File: src/rtl/mem_arbiter_if.sv
// Requester and memory signal bundle shared by the arbiter and its environment.
// The slave view is the arbiter; the master view drives requests and answers as memory.
interface mem_arbiter_if #(
    parameter int ADDRESS_SIZE = 32,
    parameter int LINE_SIZE    = 128
);
    logic                    ic_req;
    logic [ADDRESS_SIZE-1:0] ic_addr;
    logic                    ic_valid;
    logic [LINE_SIZE-1:0]    ic_rdata;

    logic                    dc_req;
    logic                    dc_we;
    logic [ADDRESS_SIZE-1:0] dc_addr;
    logic [LINE_SIZE-1:0]    dc_wdata;
    logic                    dc_valid;
    logic [LINE_SIZE-1:0]    dc_rdata;

    logic                    mem_req;
    logic                    mem_we;
    logic [ADDRESS_SIZE-1:0] mem_addr;
    logic [LINE_SIZE-1:0]    mem_wdata;
    logic                    mem_ack;
    logic [LINE_SIZE-1:0]    mem_rdata;
    logic                    mem_err;

    modport slave (
        input  ic_req, ic_addr, dc_req, dc_we, dc_addr, dc_wdata, mem_ack, mem_rdata,
        output ic_valid, ic_rdata, dc_valid, dc_rdata,
        output mem_req, mem_we, mem_addr, mem_wdata, mem_err
    );

    modport master (
        output ic_req, ic_addr, dc_req, dc_we, dc_addr, dc_wdata, mem_ack, mem_rdata,
        input  ic_valid, ic_rdata, dc_valid, dc_rdata,
        input  mem_req, mem_we, mem_addr, mem_wdata, mem_err
    );
endinterface

File: src/rtl/mem_arbiter.sv
// Shares one line-wide memory port between the instruction- and data-miss paths.
// Data has fixed priority; a watchdog aborts memory transactions that never acknowledge.
module mem_arbiter #(
    parameter int ADDRESS_SIZE = 32,
    parameter int LINE_SIZE    = 128,
    parameter int TIMEOUT      = 255
) (
    input  logic         clk,
    input  logic         reset,
    mem_arbiter_if.slave bus
);
    localparam int              WD_W     = $clog2(TIMEOUT + 1);
    localparam logic [WD_W-1:0] WD_LIMIT = WD_W'(TIMEOUT);

    // IDLE: wait for a request | BUSY_I/BUSY_D: memory handshake | RESP: one-cycle valid
    typedef enum logic [1:0] { IDLE, BUSY_I, BUSY_D, RESP } state_t;

    state_t                  state_q, state_d;
    logic [WD_W-1:0]         wd_q, wd_d;
    logic                    mem_req_q, mem_req_d;
    logic                    mem_we_q, mem_we_d;
    logic [ADDRESS_SIZE-1:0] mem_addr_q, mem_addr_d;
    logic [LINE_SIZE-1:0]    mem_wdata_q, mem_wdata_d;
    logic                    mem_err_q, mem_err_d;
    logic                    ic_valid_q, ic_valid_d;
    logic [LINE_SIZE-1:0]    ic_rdata_q, ic_rdata_d;
    logic                    dc_valid_q, dc_valid_d;
    logic [LINE_SIZE-1:0]    dc_rdata_q, dc_rdata_d;

    always_ff @(posedge clk or negedge reset) begin
        if (!reset) begin
            state_q     <= IDLE;
            wd_q        <= '0;
            mem_req_q   <= 1'b0;
            mem_we_q    <= 1'b0;
            mem_addr_q  <= '0;
            mem_wdata_q <= '0;
            mem_err_q   <= 1'b0;
            ic_valid_q  <= 1'b0;
            ic_rdata_q  <= '0;
            dc_valid_q  <= 1'b0;
            dc_rdata_q  <= '0;
        end else begin
            state_q     <= state_d;
            wd_q        <= wd_d;
            mem_req_q   <= mem_req_d;
            mem_we_q    <= mem_we_d;
            mem_addr_q  <= mem_addr_d;
            mem_wdata_q <= mem_wdata_d;
            mem_err_q   <= mem_err_d;
            ic_valid_q  <= ic_valid_d;
            ic_rdata_q  <= ic_rdata_d;
            dc_valid_q  <= dc_valid_d;
            dc_rdata_q  <= dc_rdata_d;
        end
    end

    always_comb begin
        state_d     = state_q;
        wd_d        = wd_q;
        mem_req_d   = mem_req_q;
        mem_we_d    = mem_we_q;
        mem_addr_d  = mem_addr_q;
        mem_wdata_d = mem_wdata_q;
        mem_err_d   = mem_err_q;
        ic_valid_d  = 1'b0;
        ic_rdata_d  = ic_rdata_q;
        dc_valid_d  = 1'b0;
        dc_rdata_d  = dc_rdata_q;

        case (state_q)
            IDLE: begin
                if (bus.dc_req) begin
                    state_d     = BUSY_D;
                    mem_req_d   = 1'b1;
                    mem_we_d    = bus.dc_we;
                    mem_addr_d  = bus.dc_addr;
                    mem_wdata_d = bus.dc_wdata;
                    wd_d        = '0;
                end else if (bus.ic_req) begin
                    state_d     = BUSY_I;
                    mem_req_d   = 1'b1;
                    mem_we_d    = 1'b0;
                    mem_addr_d  = bus.ic_addr;
                    mem_wdata_d = '0;
                    wd_d        = '0;
                end
            end

            BUSY_I, BUSY_D: begin
                wd_d = wd_q + 1'b1;
                // An acknowledge on the final watchdog cycle still completes normally.
                if (bus.mem_ack) begin
                    state_d   = RESP;
                    mem_req_d = 1'b0;
                    if (state_q == BUSY_I) begin
                        ic_valid_d = 1'b1;
                        ic_rdata_d = bus.mem_rdata;
                    end else begin
                        dc_valid_d = 1'b1;
                        if (!mem_we_q) begin
                            dc_rdata_d = bus.mem_rdata;
                        end
                    end
                end else if (wd_d == WD_LIMIT) begin
                    state_d   = RESP;
                    mem_req_d = 1'b0;
                    mem_err_d = 1'b1;
                    if (state_q == BUSY_I) begin
                        ic_valid_d = 1'b1;
                        ic_rdata_d = '0;
                    end else begin
                        dc_valid_d = 1'b1;
                        dc_rdata_d = '0;
                    end
                end
            end

            RESP: begin
                wd_d    = '0;
                state_d = IDLE;
            end

            default: begin
                state_d = IDLE;
            end
        endcase
    end

    assign bus.mem_req   = mem_req_q;
    assign bus.mem_we    = mem_we_q;
    assign bus.mem_addr  = mem_addr_q;
    assign bus.mem_wdata = mem_wdata_q;
    assign bus.mem_err   = mem_err_q;
    assign bus.ic_valid  = ic_valid_q;
    assign bus.ic_rdata  = ic_rdata_q;
    assign bus.dc_valid  = dc_valid_q;
    assign bus.dc_rdata  = dc_rdata_q;
endmodule

File: src/flat_wrapper.sv
// flat-port wrapper written by rule: the top's interface ports become plain ports
module mem_arbiter_flat 
#(
    parameter int ADDRESS_SIZE = 32,
    parameter int LINE_SIZE    = 128,
    parameter int TIMEOUT      = 255
)
  (clk, reset, bus_ic_req, bus_ic_addr, bus_dc_req, bus_dc_we, bus_dc_addr, bus_dc_wdata, bus_mem_ack, bus_mem_rdata, bus_ic_valid, bus_ic_rdata, bus_dc_valid, bus_dc_rdata, bus_mem_req, bus_mem_we, bus_mem_addr, bus_mem_wdata, bus_mem_err);
  mem_arbiter_if #(.ADDRESS_SIZE(ADDRESS_SIZE), .LINE_SIZE(LINE_SIZE)) bus_i ();
  input  logic clk;
  input  logic reset;
  input wire logic [$bits(bus_i.ic_req)-1:0] bus_ic_req;
  input wire logic [$bits(bus_i.ic_addr)-1:0] bus_ic_addr;
  input wire logic [$bits(bus_i.dc_req)-1:0] bus_dc_req;
  input wire logic [$bits(bus_i.dc_we)-1:0] bus_dc_we;
  input wire logic [$bits(bus_i.dc_addr)-1:0] bus_dc_addr;
  input wire logic [$bits(bus_i.dc_wdata)-1:0] bus_dc_wdata;
  input wire logic [$bits(bus_i.mem_ack)-1:0] bus_mem_ack;
  input wire logic [$bits(bus_i.mem_rdata)-1:0] bus_mem_rdata;
  output wire logic [$bits(bus_i.ic_valid)-1:0] bus_ic_valid;
  output wire logic [$bits(bus_i.ic_rdata)-1:0] bus_ic_rdata;
  output wire logic [$bits(bus_i.dc_valid)-1:0] bus_dc_valid;
  output wire logic [$bits(bus_i.dc_rdata)-1:0] bus_dc_rdata;
  output wire logic [$bits(bus_i.mem_req)-1:0] bus_mem_req;
  output wire logic [$bits(bus_i.mem_we)-1:0] bus_mem_we;
  output wire logic [$bits(bus_i.mem_addr)-1:0] bus_mem_addr;
  output wire logic [$bits(bus_i.mem_wdata)-1:0] bus_mem_wdata;
  output wire logic [$bits(bus_i.mem_err)-1:0] bus_mem_err;
  assign bus_i.ic_req = bus_ic_req;
  assign bus_i.ic_addr = bus_ic_addr;
  assign bus_i.dc_req = bus_dc_req;
  assign bus_i.dc_we = bus_dc_we;
  assign bus_i.dc_addr = bus_dc_addr;
  assign bus_i.dc_wdata = bus_dc_wdata;
  assign bus_i.mem_ack = bus_mem_ack;
  assign bus_i.mem_rdata = bus_mem_rdata;
  assign bus_ic_valid = bus_i.ic_valid;
  assign bus_ic_rdata = bus_i.ic_rdata;
  assign bus_dc_valid = bus_i.dc_valid;
  assign bus_dc_rdata = bus_i.dc_rdata;
  assign bus_mem_req = bus_i.mem_req;
  assign bus_mem_we = bus_i.mem_we;
  assign bus_mem_addr = bus_i.mem_addr;
  assign bus_mem_wdata = bus_i.mem_wdata;
  assign bus_mem_err = bus_i.mem_err;
  mem_arbiter #(.ADDRESS_SIZE(ADDRESS_SIZE), .LINE_SIZE(LINE_SIZE), .TIMEOUT(TIMEOUT)) u_core (.clk(clk), .reset(reset), .bus(bus_i));
endmodule
File: config.mk
export PLATFORM = asap7
export DESIGN_NAME = mem_arbiter_flat
export DESIGN_NICKNAME = d
export VERILOG_FILES = /design/src/rtl/mem_arbiter_if.sv /design/src/rtl/mem_arbiter.sv /design/src/flat_wrapper.sv
export SDC_FILE = /design/constraint.sdc
export NUM_CORES = 1
export LEC_CHECK = 0
export BUFFER_PORTS_ARGS = -buffer_cell BUFx2_ASAP7_75t_R
export CORE_AREA = 1 1 24.3 24.5
export CORNER = TC
export CTS_CLUSTER_DIAMETER = 20
export CTS_CLUSTER_SIZE = 8
export DETAILED_ROUTE_END_ITERATION = 8
export DIE_AREA = 0 0 25.3 25.5
export PLACE_DENSITY = 0.83
export SLEW_MARGIN = 20
export SYNTH_ARGS = -nofsm -noshare
export SYNTH_HDL_FRONTEND = slang
export SYNTH_SLANG_ARGS = --single-unit
export TNS_END_PERCENT = 100
File: constraint.sdc
# times in ps, capacitances in fF
create_clock -name clk -period 360 [get_ports clk]
set_input_delay 72 -clock clk [delete_from_list [all_inputs] [get_ports clk]]
set_output_delay 72 -clock clk [all_outputs]
set_load 5 [all_outputs]
==> results of run 1 <==
==> what timing repair did <==
item | 4_1_cts | 5_1_grt
endpoints found under the setup margin | 0 | 1
hold buffers | 258 | 2
hold endpoints to repair | 455 | 7
==> worst max-delay path, stage by stage, from the launching register on <==
cell,delay [ps]
DFFASRHQNx1,70
OR4x1,54
OR4x1,54
AO211x2,34
BUFx6f,27
AO22x2,60
==> worst max-delay path by stage <==
stage | start | endpoint | cells past startpoint
2_1_floorplan | u_core.wd_q[3] | u_core.bus.dc_rdata[39] | 6
3_3_place_gp | u_core.wd_q[5] | u_core.bus.dc_rdata[69] | 5
3_5_place_dp | u_core.wd_q[6] | u_core.bus.dc_rdata[76] | 5
4_1_cts | u_core.wd_q[6] | u_core.bus.dc_rdata[69] | 5
5_1_grt | u_core.wd_q[6] | u_core.bus.dc_rdata[69] | 5
6_report | u_core.wd_q[6] | u_core.bus.dc_rdata[70] | 5
==> cell usage after synthesis (all sizes together), types with 2 or more instances <==
library cell  count
OR2               2
BUF             128
AO22            127
DFFASRHQN       431
AND3              2
OA21              6
NAND2            39
AO221             2
INV             461
AO32            259
OR4               3
AND2             10
OR3               4
OAI21             4
XNOR2             2
NOR2              2
OA211            32
AO21              5
AOI21            33
==> cell families (layout without fill, tap and decap cells) <==
family                    Yosys count  count (layout)  share of synthesized area
AOI/OAI and AO/OA                 471             471                      0.223
xor gates and xnor gates            3               3                    0.00187
buffers and inverters             589            1570                      0.118
DFF                               431             431                      0.634
other                               1             431                   0.000170
and+or+nand+nor                    64              64                     0.0223
==> power breakdown <==
part | internal [mW] | switching [mW] | total (mW)
combinational | 1.25 | 2.39 | 3.65
sequential | 2.22 | 0.239 | 2.46
clock | 1.10 | 0.626 | 1.73
==> registers in the layout, summed over array words and instances, names as in the netlist <==
signal / flops
u_core.bus.mem_req: 1
u_core.bus.mem_addr: 32
u_core.bus.mem_we: 1
u_core.wd_q: 8
u_core.bus.ic_valid: 1
u_core.bus.dc_rdata: 128
u_core.state_q: 2
u_core.bus.ic_rdata: 128
u_core.bus.mem_wdata: 128
u_core.bus.dc_valid: 1
u_core.bus.mem_err: 1
==> metrics by stage <==
step / worst slack [ps] / TNS (ps)
finish: -11.1 / -254
global route: 10.0 / 0
CTS: 27.0 / 0
detailed placement: 34.8 / 0
global placement: 40.4 / 0
floorplan: 61.0 / 0
==> final cells by class <==
| class | instances | area (µm²) | area share |
|---|---|---|---|
| Sequential cell | 431 | 163 | 0.443 |
| Timing Repair Buffer | 1046 | 78.6 | 0.213 |
| Multi-Input combinational cell | 538 | 63.6 | 0.172 |
| Inverter | 461 | 20.2 | 0.0546 |
| Tie cell | 431 | 18.9 | 0.0511 |
| Clock buffer | 61 | 18.6 | 0.0504 |
| Tap cell | 172 | 5.02 | 0.0136 |
| Clock inverter | 2 | 0.991 | 0.00269 |
==> per-layer routing <==
layer / track usage / up-vias / wire length, µm
M7: 0 / - / 0
M6: 0 / 0 / 1
M5: 0.0453 / 14 / 471
M4: 0.108 / 515 / 2130
M3: 0.318 / 3687 / 4160
M2: 0.314 / 12000 / 2040
M1: - / 7645 / -
==> impl_summary.md, run 1 <==
Critical path
The type of the worst setup path is flip-flop to flip-flop. In this run the worst path has a maximum fanout of 71. The capture instance of the worst register-to-register path is u_core.bus.dc_rdata[70]. STA classifies the critical path startpoint as a flip-flop.

The data arrival time at the worst-slack endpoint is 460 ps. Data on the critical path is required at its endpoint by 449 ps. The launch instance of the worst register-to-register path is u_core.wd_q[6]. The type of element capturing the critical path is a flip-flop. For the worst flop-to-flop path, the logic depth is 5. The worst setup slack for register-to-register paths is -11 ps.

STA
For the pin with the worst max-slew slack, the measured transition is 238 ps. The final setup violation count is 37. The count of pins over their slew limit is 0.

Setup repair after global routing left no endpoint under its margin. The timing-limited maximum frequency is 2690 MHz. Once routing completed, OpenROAD measured the worst setup slack at -11.1 ps.

The final hold violation count is 0. The setup skew after layout is 13.6 ps. The final hold slack is 6.65 ps. The headroom to the max-slew limit is 0.256. Counting I/O delays and the setup requirement, the final critical path takes 371 ps. Of the available clock period, the critical path in the final layout requires 1.03.

Power
The power per cell area is 21200 nW/µm². Overall power consumption after layout is estimated at 7.83 mW. The peak ir drop on the vdd network is 6350 µV.

For this design the static power due to leakage is 239 nW.

CTS
The clock drives 431 sinks. The clock tree synthesis step divided the H-tree into 2 levels. The number of setup buffers added after CTS is 0. The clock latency on the worst-skew pair is 106 ps. The number of buffers created by CTS is 59.

The cell at the root of the clock tree is BUFx8. Clock-pin slew was measured on the worst setup and hold paths at 11 ps. TritonCTS built the clock tree. The number of gates resized after cts is 0. The buffer depth of the longest clock path is 3.

Logic synthesis
Of all flip-flops after synthesis, the portion carrying an async set or reset was 1.00. The cell type with the highest aggregate area in the netlist is DFFASRHQNx1. The average footprint of a synthesized cell is 0.165 µm². Yosys attributes the largest share of cell area to DFFASRHQNx1 (63%), AO32x1 (12%), INVx1 (7.8%). The count of cell types in the netlist is 30. The area share of the leading cell type in the synthesized netlist is 0.634. The most used flip-flop cell after synthesis is DFFASRHQNx1. The number of instances in the synthesized netlist is 1559. The flip-flop and latch count after synthesis is 431. The part of the Yosys area used for sequential elements is 0.634. The number of warnings reported in the yosys synthesis log is 1.

The synthesized netlist occupies a cell area of 258 µm².

Placed design
The instance area after placement is 330 µm². The count of input and output buffers is 746. The count of placed standard cells including taps is 2818.

The global placement routability congestion is 0.643. The final HPWL from detailed placement is 5.61 mm.

Outcome
The final reports fail on setup timing. The flow ran to the end, but the final reports show violations.

Finish
The most frequent standard cell in the layout excluding fill and tap cells is BUFx2. The layout overhead on the synthesized area is 43.4%. Measured on the finished design, the core utilization comes to 0.683. In the layout the commonest cells are BUFx2 (1004), INVx1 (461), DFFASRHQNx1 (431), TIEHIx1 (431), AO32x1 (259). Excluding fillers, the count of instances in the completed layout stands at 3142. The antenna diode count is 0. For this run, the post-layout net count is 3294. The fraction of layout instances using a drive strength above 1 is 0.405. The final-layout fill cell count is 1889.

The final design area excluding fillers is 369 µm².

Run
The number of maximum-capacitance constraint violations is 0.

Min path
For hold timing, the worst endpoint is u_core.bus.mem_wdata[92]. The tightest min-delay check is of the input pin to flip-flop type. The startpoint of the worst hold path is bus_dc_wdata[92]. The number of cells on the worst hold path is 3.

Global route
The first global-routing pass estimated 12.9 mm of wire. The via count of the first global-routing pass is 21900. For this run the aggregate overflow at the end of global routing stands at 0. The largest net degree at the start of global routing is 128. The total routing usage reported by global routing is 0.158.

Floorplan
The core region is 540 µm². The initial cell density of the core is 0.477. The number of rows created at floorplan is 86.

The die covers 645 µm². The floorplan die width is 25.3 µm. The die boundary height is 25.5 µm. The I/O pin count is 747.

Route
The post-route antenna net violation count is 0. The number of design rule violations left after detail routing is 0. After detailed routing, the total wire length is 8.81 mm.

The first-pass detailed-route iteration total is 5. The routed layout has 23800 vias. After the first detailed-routing iteration, the DRC count stood at 700. The detail-routed via count per cell is 7.58. The wire length per cell is 2.80 µm.
(Power assumes the default switching activity.)
==> run 2, diff against run 1 <==
--- a/config.mk
+++ b/config.mk
@@ -6,13 +6,13 @@
 export NUM_CORES = 1
 export LEC_CHECK = 0
 export BUFFER_PORTS_ARGS = -buffer_cell BUFx2_ASAP7_75t_R
-export CORE_AREA = 1 1 24.3 24.5
+export CORE_ASPECT_RATIO = 2
+export CORE_UTILIZATION = 51
 export CORNER = TC
 export CTS_CLUSTER_DIAMETER = 20
 export CTS_CLUSTER_SIZE = 8
 export DETAILED_ROUTE_END_ITERATION = 8
-export DIE_AREA = 0 0 25.3 25.5
-export PLACE_DENSITY = 0.83
+export PLACE_DENSITY = 0.87
 export SLEW_MARGIN = 20
 export SYNTH_ARGS = -nofsm -noshare
 export SYNTH_HDL_FRONTEND = slang
==> impl_summary.md, run 2 (synthesis results as in run 1) <==
Route
The wire length per cell is 2.86 µm (was 2.80 µm). The via count of the routed design is 23900 (was 23800). The starting DRC count in detailed routing is 805 (was 700). The M4 wire length came to 2.19 mm (was 2.13 mm).

The first-pass detailed-route iteration total was 4 (was 5). The total length of routed M3 wires was 4.42 mm (was 4.16 mm). The post-route antenna net violation count is 0 (unchanged).

The total length of routed wires is 9.15 mm (was 8.81 mm). The detail-routed via count per cell is 7.49 (was 7.58). The routed length on M2 was 2.09 mm (was 2.04 mm).

The number of design rule violations left after detail routing was 0 (unchanged).

CTS
The CTS tree was done (unchanged). The cell at the root of the clock tree is BUFx8 (unchanged). The number of buffers created by CTS was 59 (unchanged). The buffer depth of the longest clock path came to 3 (unchanged). The number of gates resized after cts came to 0 (unchanged). The total number of clock tree sinks is 431 (unchanged). The post-CTS clock slew at the launch and capture registers of the worst setup and hold paths is 11 ps (about the same). The count of H-tree levels built during CTS was 2 (unchanged). The clock latency on the worst-skew pair is 103 ps (was 106 ps).

Critical path
The critical-path cell with the highest stage delay is DFFASRHQNx1 (unchanged). The type of the worst setup path is flip-flop to flip-flop (unchanged). Critical path, cell by cell: OR4x1 > OR4x1 > AO21x2 > BUFx10 > AO32x1 (was OR4x1 > OR4x1 > AO211x2 > BUFx6f > AO22x2). The data arrival time at the worst-slack endpoint came to 440 ps (was 460 ps).

The launch instance of the worst register-to-register path is u_core.wd_q[6] (unchanged). The buffers plus inverters on the worst setup path is 1 (unchanged). The required time at the endpoint of the critical path is 446 ps (was 449 ps). The cell occurring most often along the worst timing path is OR4x1 (unchanged). The launch point of the worst path is u_core.wd_q[6] (unchanged). The cell class contributing the biggest share of worst-path delay is simple AND/OR/NAND/NOR gates (unchanged). The type of element capturing the critical path is a flip-flop (unchanged).

The worst setup slack for register-to-register paths is 6 ps (was -11 ps). The type of origin of the critical path is a flip-flop (unchanged). The peak per-stage delay on the critical path is 71 ps (was 70 ps). The largest fanout of any net on the critical path was 47 (was 71).

Floorplan
The area of the die is 604 µm² (was 645 µm²). The I/O pin count is 747 (unchanged). The floorplan die width was 17.9 µm (was 25.3 µm).

The number of rows created at floorplan is 117 (was 86). The initial cell density of the core came to 0.515 (was 0.477). The area inside the core boundary is 500 µm² (was 540 µm²).

The die boundary height is 33.8 µm (was 25.5 µm).

Power
The peak ir drop on the vdd network is 13900 µV (was 6350 µV). The standby leakage power is 238 nW (was 239 nW). The power per cell area is 21200 nW/µm² (about the same).

Min path
The startpoint of the worst hold path was bus_mem_rdata[108] (was bus_dc_wdata[92]). The path type of the worst min-delay path is input pin to flip-flop (unchanged).

STA
The final hold violation count is 0 (unchanged). The count of pins over their slew limit was 0 (unchanged). The pin slew with the least headroom to its limit came to 206 ps (was 238 ps). The headroom to the max-slew limit came to 0.357 (was 0.256). The final clock period utilization by the worst path is 0.983 (was 1.03). The aggregate negative setup slack was 0 ps (was -254 ps). RSZ-0062 raised after global routing: no (unchanged). The setup skew after layout is 12.2 ps (was 13.6 ps). The timing-limited maximum frequency was 2830 MHz (was 2690 MHz). The final critical-path required period came to 354 ps (was 371 ps).

The final setup violation count is 0 (was 37).

Finish
Most used cells in the layout excluding fill and tap cells: BUFx2 (1003), INVx1 (461), DFFASRHQNx1 (431), TIEHIx1 (431), AO32x1 (259) (was BUFx2 (1004), INVx1 (461), DFFASRHQNx1 (431), TIEHIx1 (431), AO32x1 (259)). The most frequent standard cell in the layout excluding fill and tap cells is BUFx2 (unchanged). The total number of nets in the final design is 3283 (was 3294).

The final design area excluding fillers is 370 µm² (was 369 µm²). The fraction of layout instances using a drive strength above 1 is 0.403 (was 0.405). The layout overhead on the synthesized area is 43.5% (was 43.4%). The antenna diode count is 0 (unchanged).

Global route
The total routing usage reported by global routing is 0.176 (was 0.158). The aggregate global routing overflow is 0 (unchanged). The largest net degree at the start of global routing is 131 (was 128). The via count of the first global-routing pass is 21800 (was 21900). The first-pass GRT wire length is 13.4 mm (was 12.9 mm).

Outcome
Outcome: finished clean (was complete, but fails checks).

Placed design
The instance area after placement was 332 µm² (was 330 µm²). The global placement routability congestion is 0.629 (was 0.643). The count of input and output buffers is 746 (unchanged).

The final HPWL from detailed placement is 5.86 mm (was 5.61 mm).

Run
The number of maximum-capacitance constraint violations came to 0 (unchanged).
[run 2: layer usage]
layer / global-route usage / part of all wire / up-vias
M1: - / - / 7623
M2: 0.345 / 0.23 / 12200
M3: 0.360 / 0.48 / 3692
M4: 0.116 / 0.24 / 432
M5: 0.0507 / 0.049 / 2
M6: 0 / 0 / 0
M7: 0 / 0 / -
[run 2: power by group]
part	switching, mW	internal, mW
sequential	0.252	2.22
combinational	2.40	1.25
clock	0.613	1.10
[run 2: path summary, 6_finish.rpt]
check,endpoint,cells after the start
setup / recovery,u_core.bus.ic_rdata[6],5
hold / removal,u_core.bus.dc_rdata[108],3
setup reg to reg,u_core.bus.ic_rdata[6],5
hold reg to reg,u_core.bus.mem_addr[15],1
max in group asynchronous,u_core.bus.dc_rdata[58],3
min in group asynchronous,u_core.bus.dc_rdata[108],3
[run 2: area by class of cell]
class | instances | area, µm²
timing repair buffer | 1035 | 77.6
tie | 431 | 18.9
inverter | 461 | 20.2
clock buffer | 61 | 18.6
fill | 1576 | 130
tap | 234 | 6.82
sequential | 431 | 163
multi-input combinational | 538 | 63.6
clock inverter | 2 | 0.525
[run 2: metrics by stage]
stage / util / hold WS, ps / instances / power (mW) / worst slack, ps
after floorplan: - / 50.8 / 1989 / 4.93 / 61.0
after global placement: 0.663 / 57.9 / 2871 / 5.87 / 35.9
after detailed placement: 0.663 / 58.1 / 2871 / 5.95 / 33.5
after CTS: 0.739 / 3.13 / 3193 / 7.70 / 21.6
after global routing: 0.739 / 3.58 / 3193 / 7.97 / 3.22
final: 0.739 / 8.06 / 3193 / 7.82 / 6.06
[run 2: worst min-delay path: stages]
cell and delay (ps):
BUFx2 16, BUFx2 19, AO22x1 21
[run 2: repair_timing]
| item | 4_1_cts | 5_1_grt |
|---|---|---|
| hold buffers | 259 | 0 |
| endpoints found under the hold margin | 415 | 0 |
| setup buffers | 0 | 0 |
==> run 3, diff against run 2 <==
--- a/config.mk
+++ b/config.mk
@@ -13,6 +13,7 @@
 export CTS_CLUSTER_SIZE = 8
 export DETAILED_ROUTE_END_ITERATION = 8
 export PLACE_DENSITY = 0.87
+export REMOVE_ABC_BUFFERS = 1
 export SLEW_MARGIN = 20
 export SYNTH_ARGS = -nofsm -noshare
 export SYNTH_HDL_FRONTEND = slang
==> impl_summary.md, run 3 (synthesis results as in run 1) <==
Outcome
Outcome: finished clean (unchanged).

Route
The M4 wire length is 1.82 mm (was 2.19 mm). The starting DRC count in detailed routing was 826 (was 805). The total length of routed M3 wires is 4.23 mm (was 4.42 mm). The detail-routed via count per cell came to 7.39 (was 7.49). The post-route antenna net violation count came to 0 (unchanged).

The wire length per cell is 2.70 µm (was 2.86 µm). The via count of the routed design is 23600 (was 23900). The routed length on M2 is 2.12 mm (was 2.09 mm). The number of design rule violations left after detail routing is 0 (unchanged).

The first-pass detailed-route iteration total is 4 (unchanged). The total length of routed wires is 8.64 mm (was 9.15 mm).

Critical path
The capture instance of the worst register-to-register path is u_core.bus.ic_rdata[91] (was u_core.bus.ic_rdata[6]). The launch instance of the worst register-to-register path is u_core.wd_q[5] (was u_core.wd_q[6]). The data arrival time at the worst-slack endpoint came to 434 ps (was 440 ps). The cell occurring most often along the worst timing path is OR4x1 (unchanged).

Critical path, cell by cell: OR4x1 > OR4x1 > AO21x2 > BUFx6f > AO32x1 (was OR4x1 > OR4x1 > AO21x2 > BUFx10 > AO32x1). The required time at the endpoint of the critical path was 447 ps (was 446 ps). The type of origin of the critical path is a flip-flop (unchanged).

The cell class contributing the biggest share of worst-path delay is simple AND/OR/NAND/NOR gates (unchanged). The type of element capturing the critical path was a flip-flop (unchanged). The worst setup slack for register-to-register paths is 13 ps (was 6 ps). The buffers plus inverters on the worst setup path is 1 (unchanged). The critical-path cell with the highest stage delay was DFFASRHQNx1 (unchanged). The largest fanout of any net on the critical path is 56 (was 47).

The peak per-stage delay on the critical path was 70 ps (was 71 ps). The worst-case reg-to-reg path depth is 5 (unchanged). The type of the worst setup path is flip-flop to flip-flop (unchanged).

Finish
The antenna diode count is 0 (unchanged). Most used cells in the layout excluding fill and tap cells: BUFx2 (1004), INVx1 (461), DFFASRHQNx1 (431), TIEHIx1 (431), AO32x1 (259) (was BUFx2 (1003), INVx1 (461), DFFASRHQNx1 (431), TIEHIx1 (431), AO32x1 (259)). The final-layout fill cell count is 1737 (was 1576). The register area is 163 µm² (unchanged). The total number of nets in the final design came to 3288 (was 3283). The fraction of layout instances using a drive strength above 1 was 0.404 (was 0.403).

The number of cells in the finished layout apart from fillers is 3197 (was 3193). The most frequent standard cell in the layout excluding fill and tap cells was BUFx2 (unchanged). The combined area of the multi-input logic cells is 63.6 µm² (unchanged). The layout overhead on the synthesized area is 43.4% (was 43.5%).

Placed design
The global placement routability congestion is 0.603 (was 0.629). The count of placed standard cells including taps came to 2875 (was 2871). The worst slack after detailed placement was 34.5 ps (was 33.5 ps). The final HPWL from detailed placement is 5.63 mm (was 5.86 mm). The count of input and output buffers is 746 (unchanged).

STA
The pin slew with the least headroom to its limit is 223 ps (was 206 ps). The final critical-path required period is 347 ps (was 354 ps). The count of pins over their slew limit came to 0 (unchanged). The slack of the critical path came to 12.5 ps (was 6.06 ps).

The final clock period utilization by the worst path came to 0.965 (was 0.983). The timing-limited maximum frequency came to 2880 MHz (was 2830 MHz). The setup skew after layout is 13.9 ps (was 12.2 ps).

RSZ-0062 raised after global routing: no (unchanged). The final setup violation count is 0 (unchanged). The headroom to the max-slew limit is 0.302 (was 0.357).

The final hold violation count came to 0 (unchanged).

CTS
The post-CTS clock slew at the launch and capture registers of the worst setup and hold paths is 11 ps (about the same). The number of setup buffers added after CTS is 0 (unchanged). The buffer depth of the longest clock path is 3 (unchanged). The cell at the root of the clock tree is BUFx8 (unchanged). The count of H-tree levels built during CTS is 2 (unchanged). The clock latency on the worst-skew pair is 104 ps (was 103 ps). The number of buffers created by CTS is 59 (unchanged). The total number of clock tree sinks was 431 (unchanged). The CTS tree is done (unchanged).

Global route
The via count of the first global-routing pass is 21700 (was 21800). The largest net degree at the start of global routing is 132 (was 131). The first-pass GRT wire length is 12.9 mm (was 13.4 mm). The total routing usage reported by global routing is 0.168 (was 0.176). The aggregate global routing overflow came to 0 (unchanged).

Min path
The path type of the worst min-delay path was input pin to async pin (was input pin to flip-flop).

Floorplan
The I/O pin count is 747 (unchanged). The initial cell density of the core is 0.515 (unchanged). The floorplan die width was 17.9 µm (unchanged). The area of the die is 604 µm² (unchanged).

The number of rows created at floorplan was 117 (unchanged). The die boundary height is 33.8 µm (unchanged). The area inside the core boundary is 500 µm² (unchanged).

Power
The peak ir drop on the vdd network is 11200 µV (was 13900 µV). The power per cell area is 21000 nW/µm² (was 21200 nW/µm²). The standby leakage power is 237 nW (was 238 nW). The overall power is 7.77 mW (was 7.82 mW).

Run
The number of maximum-capacitance constraint violations was 0 (unchanged).
run 3: cell types whose count changed in the layout (fill, tap and decap cells not counted):
| cell | change |
|---|---|
| BUFx3 | +8 |
| BUFx10 | -3 |
| BUFx16f | +1 |
| BUFx2 | +1 |
| BUFx6f | -1 |
| CKINVDCx11 | -1 |
| INVx8 | -1 |
run 3: worst min-delay path, cell delays in order:
cell and delay (ps):
BUFx2 13, BUFx2 17, BUFx8 35
run 3: worst max-delay path by stage:
stage | from | end | slack (ps) | depth (start not counted)
finish | u_core.wd_q[5] | u_core.bus.ic_rdata[91] | 13 | 5
global route | u_core.wd_q[5] | u_core.bus.ic_rdata[81] | 8 | 5
CTS | u_core.wd_q[5] | u_core.bus.ic_rdata[29] | 22 | 5
detailed placement | u_core.wd_q[5] | u_core.bus.ic_rdata[47] | 34 | 5
global placement | u_core.wd_q[5] | u_core.bus.ic_rdata[98] | 39 | 5
floorplan | u_core.state_q[0] | u_core.bus.mem_wdata[0] | -245 | 3
run 3: timing repair:
action                                 in CTS  in global routing
gates resized for setup                     0                  0
endpoints found under the hold margin     447                  0
hold buffers                              260                  0
run 3: final cells by class:
cell class,instances,share of cell area
Multi-Input combinational cell,538,0.172
Inverter,461,0.0546
Clock buffer,62,0.0512
Tap cell,234,0.0185
Tie cell,431,0.0510
Timing Repair Buffer,1040,0.210
Sequential cell,431,0.442
run 3: power breakdown:
part	switching (mW)	total (mW)	internal, mW
clock network	0.590	1.70	1.11
registers	0.244	2.46	2.22
logic	2.37	3.62	1.24
run 3: routing by layer:
layer  vias up  share of wire  track usage
M1        7632              -            -
M2       12000           0.24        0.346
M3        3486           0.49        0.345
M4         454           0.21       0.0843
M5           4          0.054       0.0548
M6           2              0            0
M7           -        0.00046     0.000730
run 3: stage by stage:
step / util / instance area (µm²) / hold WS [ps] / TNS (ps)
floorplan: - / 266 / 50.8 / -69999
global placement: 0.663 / 332 / 57.4 / 0
detailed placement: 0.663 / 332 / 57.9 / 0
CTS: 0.739 / 369 / 5.50 / 0
global route: 0.739 / 369 / 2.10 / 0
finish: 0.739 / 369 / 6.42 / 0
